==> src/rtl/plic_ctrl.sv <==
// Platform-level interrupt controller: per-source synchroniser, level/edge
// gateway, pending latch, priority/enable/threshold arbitration and a
// claim/complete handshake on a simple word-addressed register bus.
module plic_ctrl #(
  parameter int N_SRC       = 16,
  parameter int PRIO_W      = 3,
  parameter int SYNC_STAGES = 2
) (
  input  logic              clk,
  input  logic              rst_n,
  input  logic [N_SRC-1:0]  int_i,
  input  logic              we_i,
  input  logic              re_i,
  input  logic [7:0]        addr_i,
  input  logic [31:0]       wdata_i,
  output logic [31:0]       rdata_o,
  output logic              int_o
);

  localparam int ID_W  = 5;
  localparam int IDX_W = (N_SRC > 1) ? $clog2(N_SRC) : 1;

  // Word indices (addr_i[7:2]) of the control registers; words below N_SRC are PRIO[i].
  localparam logic [5:0] W_PENDING = 6'h10;
  localparam logic [5:0] W_ENABLE  = 6'h11;
  localparam logic [5:0] W_THRESH  = 6'h12;
  localparam logic [5:0] W_CLAIM   = 6'h13;
  localparam logic [5:0] W_MODE    = 6'h14;

  localparam logic [5:0]      N_SRC_W = 6'(N_SRC);
  localparam logic [ID_W-1:0] MAX_ID  = ID_W'(N_SRC);

  logic [N_SRC-1:0]  sync_q [SYNC_STAGES];
  logic [N_SRC-1:0]  s_prev;
  logic [N_SRC-1:0]  s;
  logic [PRIO_W-1:0] prio_q [N_SRC];
  logic [N_SRC-1:0]  enable_q, mode_q, pending_q, in_service_q;
  logic [PRIO_W-1:0] thresh_q;

  logic [5:0]        word;
  logic              wr, claim, complete;
  logic [ID_W-1:0]   cid;
  logic [N_SRC-1:0]  eligible;
  logic [ID_W-1:0]   best_id;
  logic [PRIO_W-1:0] best_prio;
  logic [N_SRC-1:0]  claim_mask, complete_mask, set_mask;
  logic [N_SRC-1:0]  pending_d, in_service_d;
  logic [31:0]       rd;
  logic              unused;

  assign word     = addr_i[7:2];
  assign wr       = we_i & ~re_i;          // a simultaneous read takes precedence
  assign claim    = re_i & (word == W_CLAIM);
  assign complete = wr & (word == W_CLAIM);
  assign cid      = wdata_i[ID_W-1:0];
  assign s        = sync_q[SYNC_STAGES-1];
  assign unused   = &{1'b0, addr_i[1:0], wdata_i};

  // Synchroniser chain per line plus one extra flop for rising-edge detection.
  // NOTE: synchroniser flops are reset so edge detection cannot fire on stale X/garbage after reset.
  always_ff @(posedge clk or negedge rst_n) begin
    if (!rst_n) begin
      for (int k = 0; k < SYNC_STAGES; k++) sync_q[k] <= '0;
      s_prev <= '0;
    end else begin
      // NOTE: non-blocking assignments make every stage sample the old value of its predecessor.
      sync_q[0] <= int_i;
      for (int k = 1; k < SYNC_STAGES; k++) sync_q[k] <= sync_q[k-1];
      s_prev <= s;
    end
  end

  // Arbitration: highest priority eligible source wins, ties go to the lowest index.
  always_comb begin
    // NOTE: defaults first so no path through the loop leaves a variable unassigned (no latches).
    eligible  = '0;
    best_id   = '0;
    best_prio = '0;
    for (int i = 0; i < N_SRC; i++) begin
      eligible[i] = pending_q[i] & enable_q[i] & ~in_service_q[i] & (prio_q[i] > thresh_q);
      if (eligible[i] && (best_id == '0 || prio_q[i] > best_prio)) begin
        best_id   = ID_W'(i + 1);
        best_prio = prio_q[i];
      end
    end
  end

  // Gateway next-state: claim clears, a new request sets; for edge sources the set wins.
  always_comb begin
    claim_mask    = '0;
    complete_mask = '0;
    if (claim && best_id != '0) claim_mask = N_SRC'(1) << (best_id - ID_W'(1));
    if (complete && cid != '0 && cid <= MAX_ID) complete_mask = N_SRC'(1) << (cid - ID_W'(1));
    set_mask     = (mode_q & s & ~s_prev) | (~mode_q & s & ~in_service_q & ~claim_mask);
    pending_d    = (pending_q & ~claim_mask) | set_mask;
    in_service_d = (in_service_q | claim_mask) & ~complete_mask;
  end

  // Register read multiplexer; reading CLAIM returns the current winner.
  always_comb begin
    rd = '0;
    if (word < N_SRC_W) rd[PRIO_W-1:0] = prio_q[word[IDX_W-1:0]];
    case (word)
      W_PENDING: rd[N_SRC-1:0]  = pending_q;
      W_ENABLE:  rd[N_SRC-1:0]  = enable_q;
      W_THRESH:  rd[PRIO_W-1:0] = thresh_q;
      W_CLAIM:   rd[ID_W-1:0]   = best_id;
      W_MODE:    rd[N_SRC-1:0]  = mode_q;
      default:   ;
    endcase
  end

  // Software-writable configuration registers.
  always_ff @(posedge clk or negedge rst_n) begin
    if (!rst_n) begin
      for (int i = 0; i < N_SRC; i++) prio_q[i] <= '0;
      enable_q <= '0;
      thresh_q <= '0;
      mode_q   <= '0;
    end else if (wr) begin
      if (word < N_SRC_W) prio_q[word[IDX_W-1:0]] <= wdata_i[PRIO_W-1:0];
      case (word)
        W_ENABLE: enable_q <= wdata_i[N_SRC-1:0];
        W_THRESH: thresh_q <= wdata_i[PRIO_W-1:0];
        W_MODE:   mode_q   <= wdata_i[N_SRC-1:0];
        default:  ;
      endcase
    end
  end

  // Interrupt state, registered request output and registered read data.
  always_ff @(posedge clk or negedge rst_n) begin
    if (!rst_n) begin
      pending_q    <= '0;
      in_service_q <= '0;
      int_o        <= 1'b0;
      rdata_o      <= '0;
    end else begin
      pending_q    <= pending_d;
      in_service_q <= in_service_d;
      int_o        <= (best_id != '0);
      if (re_i) rdata_o <= rd;
    end
  end

endmodule

==> config.mk <==
export PLATFORM = ihp-sg13g2
export DESIGN_NAME = plic_ctrl
export DESIGN_NICKNAME = d
export VERILOG_FILES = /design/src/rtl/plic_ctrl.sv
export SDC_FILE = /design/constraint.sdc
export NUM_CORES = 1
export LEC_CHECK = 0
export ABC_AREA = 1
export CORE_AREA = 18 18 235 238
export CTS_CLUSTER_SIZE = 7
export DETAILED_ROUTE_END_ITERATION = 12
export DIE_AREA = 0 0 253 256
export DONT_BUFFER_PORTS = 1
export HOLD_SLACK_MARGIN = 0.02
export PLACE_DENSITY_LB_ADDON = 0.08
export SYNTH_ARGS = -nofsm -noshare
export SYNTH_HDL_FRONTEND = slang
export SYNTH_SLANG_ARGS = --single-unit
==> constraint.sdc <==
create_clock -name clk -period 9.8 [get_ports clk]
set_input_delay 0.49 -clock clk [delete_from_list [all_inputs] [get_ports clk]]
set_output_delay 0.49 -clock clk [all_outputs]
set_load 0.005 [all_outputs]
### After elaboration in Yosys (flattened, before gate mapping)

Index checks and enable logic that the tools add are counted.
Widths: inputs -> output; s select.

* add/sub/neg operators: 2
* order comparisons: 35
* equal/unequal tests: 5
* shift-type cells: 2
* muxes and demuxes: 43
* bitwise logic cells: 84
* reductions and logical operators: 55

Operators by type and width (number)
* $and 16x16->16: 7
* $gt 3x3->1: 31
* $not 16->16: 5
* $logic_not 5->1: 15
* $mux 5: 13
* $mux 3: 19
* $and 1x1->1: 51
* $bwmux 48: 1
* $or 16x16->16: 3
* $pmux 11 s3: 1
* $mux 16: 2
* $shl 1x5->16 const A: 2
* $eq 6x5->1 const B: 5
* $logic_and 1x1->1: 19
* $not 1->1: 17
* $logic_or 1x1->1: 15
* $pmux 3 s5: 1
* $bmux 3 s4: 1
* $demux 3 s4: 1
* $reduce_bool 5->1: 2
* $sub 5x1->5 const B: 2
* $pmux 2 s4: 1
* $reduce_and 2->1: 4
* $lt 6x5->1 const B: 1
* 6 further kinds: 7

* register bits after elaboration: 180
* output and inout bits: 33

### Longest topological paths before layout

Gate-level depths: netlist of run 1.

* depth after elaboration: 71
* mapped depth: 113
* mapped depth without buffers: 112

### Worst setup path before layout of run 1

OpenSTA, ideal clock, no wires.

* path type: register -> register
* from: register thresh_q[2]
* to: register pending_q[5]
* setup time: 118 ps
* arrival: 6581 ps
* setup slack: 3101 ps
* cell stages (with the launch flop): 110
* buffers on the path: 1
* period minus slack after synthesis: 6699 ps
* path through: dfrbpq_1 buf_16 nor2_1 nor2_2 nand2_2 nand3_1 nor2b_1 nor2_2 nand2_2 nand2_2 nand2_2 nand2_2 nand2_2 nor2b_1 nor2_2 nand2_2 nand2_2 nand2_2 (+74 left out) nand2_2 nand2_2 nand2_2 nor2b_1 nor2_2 nand2_1 nand2_2 nand2_2 nand2_2 nand3_1 o21ai_1 nand3_1 nand2_2 nand3_1 nand2_1 nand2_1 nand2_2 nand2_2

* word-level cells in the longest chain between the ends: 70

RTL lines
* start, declared: RTL line 38 `logic [PRIO_W-1:0] thresh_q;`
* start signal, assigned: RTL line 124 `W_THRESH: thresh_q <= wdata_i[PRIO_W-1:0];`
* $gt 3x3->1: RTL line 80 `eligible[i] = pending_q[i] & enable_q[i] & ~in_service_q[i] & (prio_q[i] > thresh_q);`
* $and 1x1->1: RTL line 80
* $mux 3 / $mux 1 (equally long branches): RTL line 81 `if (eligible[i] && (best_id == '0 || prio_q[i] > best_prio)) begin`
* $gt 3x3->1 / $logic_not 5->1 (equally long branches): RTL line 81
* $logic_or 1x1->1: RTL line 81
* $logic_and 1x1->1: RTL line 81
* $mux 3 / $mux 2 (equally long branches): RTL line 81
* $gt 3x3->1 / $logic_not 5->1 (equally long branches): RTL line 81
* (+55 left out)
* $sub 5x1->5 / $reduce_bool 5->1 (equally long branches): RTL line 92 `if (claim && best_id != '0) claim_mask = N_SRC'(1) << (best_id - ID_W'(1));`
* $shl 1x5->16 / $logic_and 1x1->1 (equally long branches): RTL line 92
* $mux 16 *: RTL line 92
* $not 16->16 *: RTL line 94, 95
* $and 16x16->16: RTL line 94 `set_mask = (mode_q & s & ~s_prev) | (~mode_q & s & ~in_service_q & ~claim_mask);`
* $or 16x16->16: RTL line 94
* $or 16x16->16 *: RTL line 95 `pending_d = (pending_q & ~claim_mask) | set_mask;`
* named net pending_d[5]: RTL line 47 `logic [N_SRC-1:0] pending_d, in_service_d;`
* end signal, assigned: RTL line 139 `pending_q <= pending_d;`
* end, declared: RTL line 37 `logic [N_SRC-1:0] enable_q, mode_q, pending_q, in_service_q;`

The timed path passes the listed nets; every way through them passes the cells marked *.
A chain may end at the register's enable or synchronous reset.

### Worst setup path in the final report of run 1

* from: register thresh_q[0]
* to: register pending_q[3]

Same word-level chain as after synthesis.

==> results of run 1 <==
cell type report:
| cell class | instances | area (µm²) |
|---|---|---|
| Timing Repair Buffer | 49 | 355.6 |
| Tie cell | 16 | 116.1 |
| Clock inverter | 12 | 65.32 |
| Fill cell | 2941 | 26910 |
| Sequential cell | 180 | 8818 |
| Clock buffer | 49 | 1504 |
| Multi-Input combinational cell | 895 | 8127 |
| Inverter | 133 | 745.7 |
how the worst min path moves through the flow:
stage | cells after the start | from | to | slack, ps
global placement | 0 | sync_q[22] | s[6] | 180
floorplan | 0 | sync_q[16] | s[0] | 180
finish | 0 | int_i[1] | sync_q[17] | 140
detailed placement | 0 | sync_q[30] | s[14] | 180
CTS | 0 | int_i[4] | sync_q[20] | 110
global route | 0 | int_i[2] | sync_q[18] | 90
power groups by stage:
stage / clock network, mW / registers [mW] / logic, mW
after floorplan: 0 / 1.09 / 0.0893
after global placement: 0 / 1.11 / 0.0939
after detailed placement: 0 / 1.11 / 0.0952
after CTS: 0.742 / 1.10 / 0.0956
after global routing: 0.777 / 1.11 / 0.110
final: 0.735 / 1.10 / 0.0961
per-stage QoR:
step	area (µm²)	util, %	hold slack (ps)	std cells
6_report	19730	42.30	136.9	1334
5_1_grt	19730	42.30	86.11	1334
4_1_cts	19730	42.30	112.6	1334
3_5_place_dp	18160	38.94	184.2	1273
3_3_place_gp	18160	38.94	184.8	1273
2_1_floorplan	18700	-	183.6	1312
cells in the final DEF (no fill, tap or decap), drive strengths merged, types with 32 or more instances in the layout:
cell and instances:
a21oi 46, inv 145, nor2 63, o21ai 94
a22oi 91, buf 98, nand2 392, dfrbpq 180
nor2b 32, nand3 126
cells in the mapped netlist:
master	n	area, µm²
a221oi_1	15	217.7
nor2b_1	26	235.9
a21oi_1	46	417.3
buf_16	1	45.36
nor2_2	15	163.3
nand4_1	1	10.89
buf_8	7	165.1
nand3b_1	2	25.40
xnor2_1	1	14.52
nand2b_1	7	63.50
inv_1	127	691.3
inv_8	1	18.14
buf_4	13	188.7
nor2_1	48	348.4
buf_2	5	45.36
buf_1	62	450.0
nand3_1	126	1143
a22oi_1	91	987.2
o21ai_1	94	852.8
nand2_1	269	1952
nor2b_2	6	76.20
inv_2	5	36.29
nor3_1	15	136.1
nor3_2	3	48.99
dfrbpq_1	180	8818
and2_1	2	18.14
nand2_2	123	1339
nand2b_2	5	72.58
tielo	1	7.258
worst max-delay path: cells and delay by family (launching register included):
kind / cells / cell delay, ps
and+or+nand+nor: 96 / 7380
DFF: 1 / 240
AOI/OAI and AO/OA: 2 / 490
buffers and inverters: 2 / 280
state kept, by name, summed over array words and instances (netlist names):
register,count
thresh_q,3
in_service_q,16
int_o,1
enable_q,16
pending_q,16
s,16
sync_q,16
s_prev,16
prio_q,48
rdata_o,16
mode_q,16
cell families (layout without fill, tap and decap cells):
group,after synthesis,in the layout
and+or+nand+nor,648,648
DFF,180,180
AOI/OAI and AO/OA,246,246
buffers and inverters,221,243
xor gates and xnor gates,1,1
other,1,16
per-layer routing:
metal	GRT usage, %	share of wire [%]	vias up
Metal1	-	-	4441
Metal5	0	0.010	-
Metal2	20.48	53	3957
Metal3	12.94	45	115
Metal4	0	1.6	2
==> flow_metrics.env, run 1 <==
export IMPL_synth_simple_area_share_pct=30.31
export IMPL_cts_setup_buffers=0
export IMPL_netlist_cell_type_count=29
export IMPL_taps=0
export IMPL_gr_usage_all_layers_pct=8.142
export IMPL_cts_buffer_count=49
export IMPL_synthesized_area_fraction_occupied_by_ao_oa_aoi_and_oai_cells_pct=13.31
export IMPL_port_buffers=0
export IMPL_slew_viol_final=0
export IMPL_clkLatencyLatePin_ps=380
export IMPL_cts_root_buffer_cell="buf_8"
export IMPL_synth_xor_xnor_area_share_pct=0.07809
export IMPL_finalSetupTns_ps=0
export IMPL_drt_drc_violations_left=0
export IMPL_design_power_total_mw=1.929
export IMPL_endpoint="pending_q[3]"
export IMPL_combinational_family_with_the_most_area_after_synthesis="simple AND/OR/NAND/NOR gates"
export IMPL_yosysWarnings=1
export IMPL_crit_slowest_cell="a221oi_1"
export IMPL_grt_overflow_total=0
export IMPL_p_leak_nw=1763
export IMPL_run_status="complete, but fails checks"
export IMPL_critical_path_reg2reg_startpoint="thresh_q[0]"
export IMPL_ant_nets=0
export IMPL_worstSetupStartpoint="thresh_q[0]"
export IMPL_failing_checks="fanout limit"
export IMPL_path_clk_slew_ps=30
export IMPL_metal3RoutedLength_um=17850
export IMPL_timing_final_crit_share_pct=87.37
export IMPL_detailedPlace_worstSlack_ps=1345
export IMPL_drt_pre_antenna_iters=4
export IMPL_endpoint_of_the_lowest_slack_register_to_register_path="pending_q[3]"
export IMPL_insertedDiodeCount=0
export IMPL_place_gp_congestion=0.4832
export IMPL_wl_metal4_um=643
export IMPL_routed_wire_length_per_instance_um=29.73
export IMPL_timing_critical_path_arrival_ps=8820
export IMPL_crit_fanout=8
export IMPL_power_share_sequential_pct=56.9
export IMPL_initial_utilization_pct=39.86
export IMPL_syn_to_final_growth_pct=6.129
export IMPL_drive_gt1_share_pct=15.52
export IMPL_fin_crit_ps=8562
export IMPL_max_capacitance_violation_total=0
export IMPL_die_w_um=253
export IMPL_mappedNetlistArea_um2=18590
export IMPL_post_synthesis_area_per_instance_um2=14.33
export IMPL_internal_cell_power_mw=1.586
export IMPL_detail_route_wirelength_metal2_um=21160
export IMPL_htree_levels=5
export IMPL_maximum_count_of_clock_buffers_along_a_single_path=3
export IMPL_tightest_slew_ps=423.6
export IMPL_die_height_um=256
export IMPL_upper_clock_frequency_limit_mhz=116.8
export IMPL_post_dp_hpwl_um=30000
export IMPL_wirelength_um=39660
export IMPL_routed_via_density=6.383
export IMPL_synth_sequential_area_ratio_pct=47.44
export IMPL_cts_sinks=180
export IMPL_most_prevalent_standard_cell_on_the_critical_path="nand2_2"
export IMPL_worst_slack_ps=1238
export IMPL_finalHoldViolations=0
export IMPL_fraction_of_synthesized_area_in_multiplexers_pct=0
export IMPL_first_global_vias=8699
export IMPL_timing_setup_critical_path_class="register to register"
export IMPL_slew_headroom_pct=83.11
export IMPL_combPwrFrac_pct=5.0
export IMPL_cp_data_required_time_ps=10050
export IMPL_design_final_nets=1384
export IMPL_endpoint_kind="register"
export IMPL_skew_ps=14.14
export IMPL_synth_cells=1297
export IMPL_max_ir_drop_vdd_v=0.003898
export IMPL_postSynthRegisterBits=180
export IMPL_crit_path_start_kind="register"
export IMPL_clkPwrFrac_pct=38.1
export IMPL_worst_r2r_setup_slack_ps=1240
export IMPL_core_area_um2=46640
export IMPL_floorplan_die_area_um2=64770
export IMPL_detailed_route_via_count=8515
export IMPL_antenna_violations_before_repair=0
export IMPL_drv_fanout=1
export IMPL_ctsResizeCount=0
export IMPL_cts_hold_buffers=0
export IMPL_grt_first_pass_wirelength_um=60610
export IMPL_timing_hold_worst_class="input port to register"
export IMPL_first_iter_violations=452
export IMPL_worst_path_largest_cell_delay_ps=380
export IMPL_grt_setup_unrepaired="no"
export IMPL_ff2ff_path_depth=100
export IMPL_power_density_nw_per_um2=97.78
export IMPL_reported_net_switching_power_mw=0.3414
export IMPL_setup_viol=0
export IMPL_placementRows=57
export IMPL_switching_share_pct=17.69
export IMPL_largest_net_degree_at_the_start_of_global_routing=181
export IMPL_design_portCount=93
export IMPL_clock_tree_from_tritoncts="done"
Note: power is estimated with default switching activity, not from simulation.
==> run 2: changes to the inputs <==
--- a/config.mk
+++ b/config.mk
@@ -6,12 +6,10 @@
 export NUM_CORES = 1
 export LEC_CHECK = 0
-export ABC_AREA = 1
-export CORE_AREA = 18 18 235 238
+export CORE_AREA = 18 18 249 252
 export CTS_CLUSTER_SIZE = 7
 export DETAILED_ROUTE_END_ITERATION = 12
-export DIE_AREA = 0 0 253 256
+export DIE_AREA = 0 0 267 270
 export DONT_BUFFER_PORTS = 1
 export HOLD_SLACK_MARGIN = 0.02
-export PLACE_DENSITY_LB_ADDON = 0.08
 export SYNTH_ARGS = -nofsm -noshare
 export SYNTH_HDL_FRONTEND = slang
==> constraint.sdc (replaced) <==
create_clock -name clk -period 9.8 [get_ports clk]
set_input_delay 1.47 -clock clk [delete_from_list [all_inputs] [get_ports clk]]
set_output_delay 1.47 -clock clk [all_outputs]
set_load 0.005 [all_outputs]
==> flow_metrics.env, run 2 <==
export IMPL_run_status="complete, but fails checks"
export IMPL_failing_checks="fanout limit"
export IMPL_combinational_family_with_the_most_area_after_synthesis="simple AND/OR/NAND/NOR gates"
export IMPL_max_capacitance_violation_total=0
export IMPL_post_place_cells=1311
export IMPL_postSynthRegisterBits=180
export IMPL_utilization_after_layout_pct=41.07
export IMPL_place_gp_congestion=0.4815
export IMPL_first_iter_violations=667
export IMPL_timing_hold_worst_class="register to register"
export IMPL_top_register="prio_q"
export IMPL_max_ffs_per_register=48
export IMPL_synth_cells=1393
export IMPL_fillerInstances=3255
export IMPL_taps=0
export IMPL_detailedPlace_worstSlack_ps=2143
export IMPL_ant_nets=0
export IMPL_worst_hold_check_slack_ps=187.2
export IMPL_grt_first_pass_wirelength_um=67430
export IMPL_grt_use_metal3_pct=11.97
export IMPL_drt_drc_violations_left=0
export IMPL_grt_busiest_layer="Metal2"
export IMPL_gr_usage_all_layers_pct=7.872
export IMPL_crit_fanout=8
export IMPL_netlist_cell_type_count=40
export IMPL_drt_pre_antenna_iters=5
export IMPL_largest_net_degree_at_the_start_of_global_routing=181
export IMPL_most_prevalent_standard_cell_on_the_critical_path="a221oi_1"
export IMPL_placementRows=61
export IMPL_endpoint_kind="register"
export IMPL_slew_headroom_pct=75.12
export IMPL_stdcell_count=1372
export IMPL_die_w_um=267
export IMPL_worst_path_largest_cell_delay_ps=540
export IMPL_grt_util_metal2_pct=19.97
export IMPL_crit_path_start_kind="register"
export IMPL_path_clk_slew_ps=30
export IMPL_synth_top_area_share_pct=41.83
export IMPL_mostFrequentLayoutCells="dfrbpq_1, nand2_1, nor2_1"
export IMPL_layout_cell_area_non_filler_um2=21820
export IMPL_yosysTopAreaCell="dfrbpq_1"
export IMPL_routed_via_density=7.262
export IMPL_drive_gt1_share_pct=5.029
export IMPL_maximum_count_of_clock_buffers_along_a_single_path=3
export IMPL_core_area_um2=53130
export IMPL_ctsResizeCount=0
export IMPL_yosysMostFrequentCell="dfrbpq_1"
export IMPL_finalSetupTns_ps=0
export IMPL_detail_route_wirelength_metal2_um=22910
export IMPL_cts_root_buffer_cell="buf_8"
export IMPL_synth_xor_xnor_area_share_pct=0.1377
export IMPL_die_height_um=270
export IMPL_grt_overflow_total=0
export IMPL_timing_critical_path_arrival_ps=8090
export IMPL_first_global_vias=9779
export IMPL_timing_setup_critical_path_class="register to register"
export IMPL_drv_fanout=1
export IMPL_mappedNetlistArea_um2=21080
export IMPL_crit_slowest_cell="nor4_1"
export IMPL_post_dp_hpwl_um=33610
export IMPL_p_leak_nw=2067
export IMPL_htree_levels=5
export IMPL_clkLatencyLatePin_ps=370
export IMPL_slew_viol_final=0
export IMPL_max_ir_drop_vdd_v=0.001252
export IMPL_finalHoldViolations=0
export IMPL_fraction_of_synthesized_area_in_multiplexers_pct=8.486
export IMPL_routed_wire_length_per_instance_um=32.03
export IMPL_worst_slack_ps=1940
export IMPL_port_buffers=0
export IMPL_tightest_slew_ps=623.8
export IMPL_cts_buffer_count=49
export IMPL_cts_hold_buffers=0
export IMPL_fin_crit_ps=7860
export IMPL_dp_area_um2=20250
export IMPL_ys_top_cells_by_area="dfrbpq_1, mux2_1, o21ai_1"
export IMPL_wl_metal4_um=2179
export IMPL_syn_to_final_growth_pct=3.486
export IMPL_synthTopCellsByCount="dfrbpq_1, nand2_1, nor2_1"
export IMPL_cts_sinks=180
export IMPL_synth_simple_area_share_pct=25.96
export IMPL_synth_sequential_area_ratio_pct=41.83
export IMPL_initial_utilization_pct=39.69
export IMPL_design_final_nets=1422
export IMPL_grt_setup_unrepaired="no"
export IMPL_design_portCount=93
export IMPL_post_synthesis_area_per_instance_um2=15.14
export IMPL_wirelength_um=43950
export IMPL_synthesized_area_fraction_occupied_by_ao_oa_aoi_and_oai_cells_pct=15.57
export IMPL_setup_viol=0
export IMPL_skew_ps=11.60
export IMPL_timing_final_crit_share_pct=80.21
export IMPL_commonest_non_fill_non_tap_cell_in_the_layout="dfrbpq_1"
export IMPL_metal4_global_route_usage_pct=0.4979
export IMPL_yosysWarnings=1
export IMPL_cts_setup_buffers=0
export IMPL_upper_clock_frequency_limit_mhz=127.2
export IMPL_clock_tree_from_tritoncts="done"
export IMPL_power_density_nw_per_um2=89.84
export IMPL_detailed_route_via_count=9964
export IMPL_ys_dominant_reg_cell="dfrbpq_1"
export IMPL_floorplan_die_area_um2=72090
export IMPL_metal3RoutedLength_um=18830
export IMPL_insertedDiodeCount=0
export IMPL_cp_data_required_time_ps=10030
export IMPL_design_power_total_mw=1.960
export IMPL_antenna_violations_before_repair=0
[run 2: changes by cell type after synthesis, sizes merged, moves of 49 or more]
cell,before,now
nor2,63,124
buf,88,137
nand3,126,48
inv,133,82
a22oi,91,37
mux2,0,67
nand2,392,136
[run 2: area by class of cell]
class,instances,area [µm²],area share (%)
inverters,82,450.0,2.062
flip-flops and latches,180,8818,40.42
multi-input cells,993,10570,48.47
tie cells,16,116.1,0.5322
repair buffers,40,290.3,1.331
clock buffers,49,1504,6.894
clock inverters,12,65.32,0.2994
[run 2: cells by family after synthesis]
logic type / count (synthesis)
flops: 180
simple gates: 596
mux: 82
compound gates: 313
xor+xnor: 2
other cells: 1
buf+inv: 219
[run 2: metal layers]
layer / part of all wire (%) / up-vias
Metal1: - / 4955
Metal2: 52 / 4726
Metal3: 43 / 277
Metal4: 5.0 / 6
Metal5: 0.064 / -
[run 2: worst max-delay path, delay by kind of cell, from the launching register on]
| family | cells | cell delay [ps] |
|---|---|---|
| flops | 1 | 190 |
| simple gates | 14 | 3140 |
| buf+inv | 6 | 950 |
| compound gates | 17 | 3420 |
[run 2: worst paths after layout]
path | startpoint | end | slack (ps) | depth (start not counted)
max | thresh_q[2] | in_service_q[9] | 1940 | 37
min | sync_q[19] | s[3] | 190 | 0
max reg2reg | thresh_q[2] | in_service_q[9] | 1940 | 37
min reg2reg | sync_q[19] | s[3] | 190 | 0
max in group asynchronous | rst_n | prio_q[41] | 8430 | 0
min in group asynchronous | rst_n | sync_q[30] | 1230 | 0
[run 2: power by group]
part	switching, mW	internal, mW
clock network	0.236	0.488
registers	0.0344	1.03
logic	0.0950	0.0703
==> run 3: changes to the inputs <==
Clock period 9.8 ns to 6.5 ns, I/O delays scaled along.
==> flow_metrics.env, run 3 (synthesized netlist as in run 2, its figures left out) <==
export IMPL_crit_path_start_kind="register"
export IMPL_worst_hold_check_slack_ps=189.1
export IMPL_drt_drc_violations_left=0
export IMPL_crit_fanout=7
export IMPL_worst_slack_ps=327.6
export IMPL_routed_via_density=7.074
export IMPL_first_iter_violations=750
export IMPL_taps=0
export IMPL_syn_to_final_growth_pct=7.935
export IMPL_grt_first_pass_wirelength_um=68850
export IMPL_ant_nets=0
export IMPL_drive_gt1_share_pct=8.595
export IMPL_floorplan_die_area_um2=72090
export IMPL_endpoint_kind="register"
export IMPL_placementRows=61
export IMPL_finalSetupTns_ps=0
export IMPL_failing_checks="fanout limit"
export IMPL_initial_utilization_pct=39.69
export IMPL_design_portCount=93
export IMPL_p_leak_nw=2024
export IMPL_slew_viol_final=0
export IMPL_drv_fanout=1
export IMPL_maximum_count_of_clock_buffers_along_a_single_path=3
export IMPL_cts_buffer_count=49
export IMPL_max_ir_drop_vdd_v=0.002958
export IMPL_run_status="complete, but fails checks"
export IMPL_metal3RoutedLength_um=19470
export IMPL_slew_headroom_pct=73.20
export IMPL_tightest_slew_ps=672.1
export IMPL_skew_ps=21.19
export IMPL_wirelength_um=45570
export IMPL_cts_sinks=180
export IMPL_design_final_nets=1516
export IMPL_layout_cell_area_non_filler_um2=22760
export IMPL_detail_route_wirelength_metal2_um=23460
export IMPL_port_buffers=0
export IMPL_post_dp_hpwl_um=33680
export IMPL_fin_crit_ps=6172
export IMPL_crit_slowest_cell="a221oi_1"
export IMPL_largest_net_degree_at_the_start_of_global_routing=181
export IMPL_power_density_nw_per_um2=131.0
export IMPL_detailed_route_via_count=10370
export IMPL_timing_hold_worst_class="register to register"
export IMPL_upper_clock_frequency_limit_mhz=162.0
export IMPL_worst_path_largest_cell_delay_ps=260
export IMPL_timing_critical_path_arrival_ps=6420
export IMPL_mostFrequentLayoutCells="dfrbpq_1, nand2_1, nor2_1"
export IMPL_setup_viol=0
export IMPL_gr_usage_all_layers_pct=8.043
export IMPL_timing_final_crit_share_pct=94.96
export IMPL_commonest_non_fill_non_tap_cell_in_the_layout="dfrbpq_1"
export IMPL_finalHoldViolations=0
export IMPL_grt_overflow_total=0
export IMPL_timing_setup_critical_path_class="register to register"
export IMPL_cp_data_required_time_ps=6740
export IMPL_place_gp_congestion=0.4835
export IMPL_die_height_um=270
export IMPL_cts_hold_buffers=0
export IMPL_first_global_vias=9923
export IMPL_most_prevalent_standard_cell_on_the_critical_path="a221oi_1"
export IMPL_clock_tree_from_tritoncts="done"
export IMPL_antenna_violations_before_repair=0
export IMPL_die_w_um=267
export IMPL_max_capacitance_violation_total=0
export IMPL_drt_pre_antenna_iters=4
export IMPL_top_register="prio_q"
export IMPL_max_ffs_per_register=48
export IMPL_wl_metal4_um=2613
export IMPL_detailedPlace_worstSlack_ps=-284.6
export IMPL_dp_area_um2=20430
export IMPL_routed_wire_length_per_instance_um=31.09
export IMPL_clkLatencyLatePin_ps=380
export IMPL_cts_root_buffer_cell="buf_8"
export IMPL_path_clk_slew_ps=30
export IMPL_insertedDiodeCount=0
export IMPL_htree_levels=5
export IMPL_core_area_um2=53130
export IMPL_grt_setup_unrepaired="yes"
==> run 3: changes by cell type in the layout (fill, tap and decap cells not counted), moves of 4 or more <==
cell	previous run	this run
buf_1	40	109
buf_2	0	19
dfrbpq_1	180	174
dfrbpq_2	0	6
a21oi_1	85	80
a21oi_2	1	6
nor4_1	19	14
nor4_2	8	13
nand2_1	136	132
nand2_2	0	4
==> run 3: final cells by class <==
| type | instances | area [µm²] |
|---|---|---|
| Tie cell | 16 | 116.1 |
| Fill cell | 3197 | 30370 |
| Sequential cell | 180 | 8829 |
| Clock buffer | 49 | 1504 |
| Timing Repair Buffer | 134 | 1078 |
| Multi-Input combinational cell | 993 | 10710 |
| Inverter | 82 | 453.6 |
| Clock inverter | 12 | 65.32 |
==> run 3: what timing repair did <==
action,4_1_cts,5_1_grt
gates resized for setup,0,52
setup endpoints to repair,37,38
setup buffers,9,60
pin swaps,6,64
==> run 3: final timing paths <==
check	from	to	slack, ps	depth (start not counted)
max	thresh_q[2]	rdata_o[4]	330	42
max reg2reg	thresh_q[2]	rdata_o[4]	330	42
min reg2reg	sync_q[22]	s[6]	190	0
max in group asynchronous	rst_n	prio_q[9]	5650	0
min in group asynchronous	rst_n	mode_q[14]	730	0
min	sync_q[22]	s[6]	190	0
==> run 3: stage by stage <==
stage / cells / power (mW) / utilization (%)
3_5_place_dp: 1336 / 1.872 / 38.46
2_1_floorplan: 1408 / 1.828 / -
4_1_cts: 1406 / 2.968 / 41.56
6_report: 1466 / 2.982 / 42.83
5_1_grt: 1466 / 3.080 / 42.83
3_3_place_gp: 1336 / 1.866 / 38.46
==> run 3: power breakdown <==
group / switching (mW) / total, mW / internal (mW)
logic: 0.150 / 0.270 / 0.119
registers: 0.0539 / 1.61 / 1.56
clock network: 0.361 / 1.10 / 0.736
==> run 3: metal layers <==
metal	GRT usage (%)	share of wire, %	vias to the layer above
Metal5	0	0.072	-
Metal3	12.26	43	364
Metal4	0.2820	5.7	3
Metal1	-	-	5152
Metal2	20.59	51	4852
==> run 3: critical path, delay by kind of cell, from the launching register on <==
family                 cells  cell delay, ps
multiplexers               2             400
AND/OR/NAND/NOR           13            1470
flip-flops                 1             220
buffers and inverters     10            1190
AO/OA/AOI/OAI             17            2770
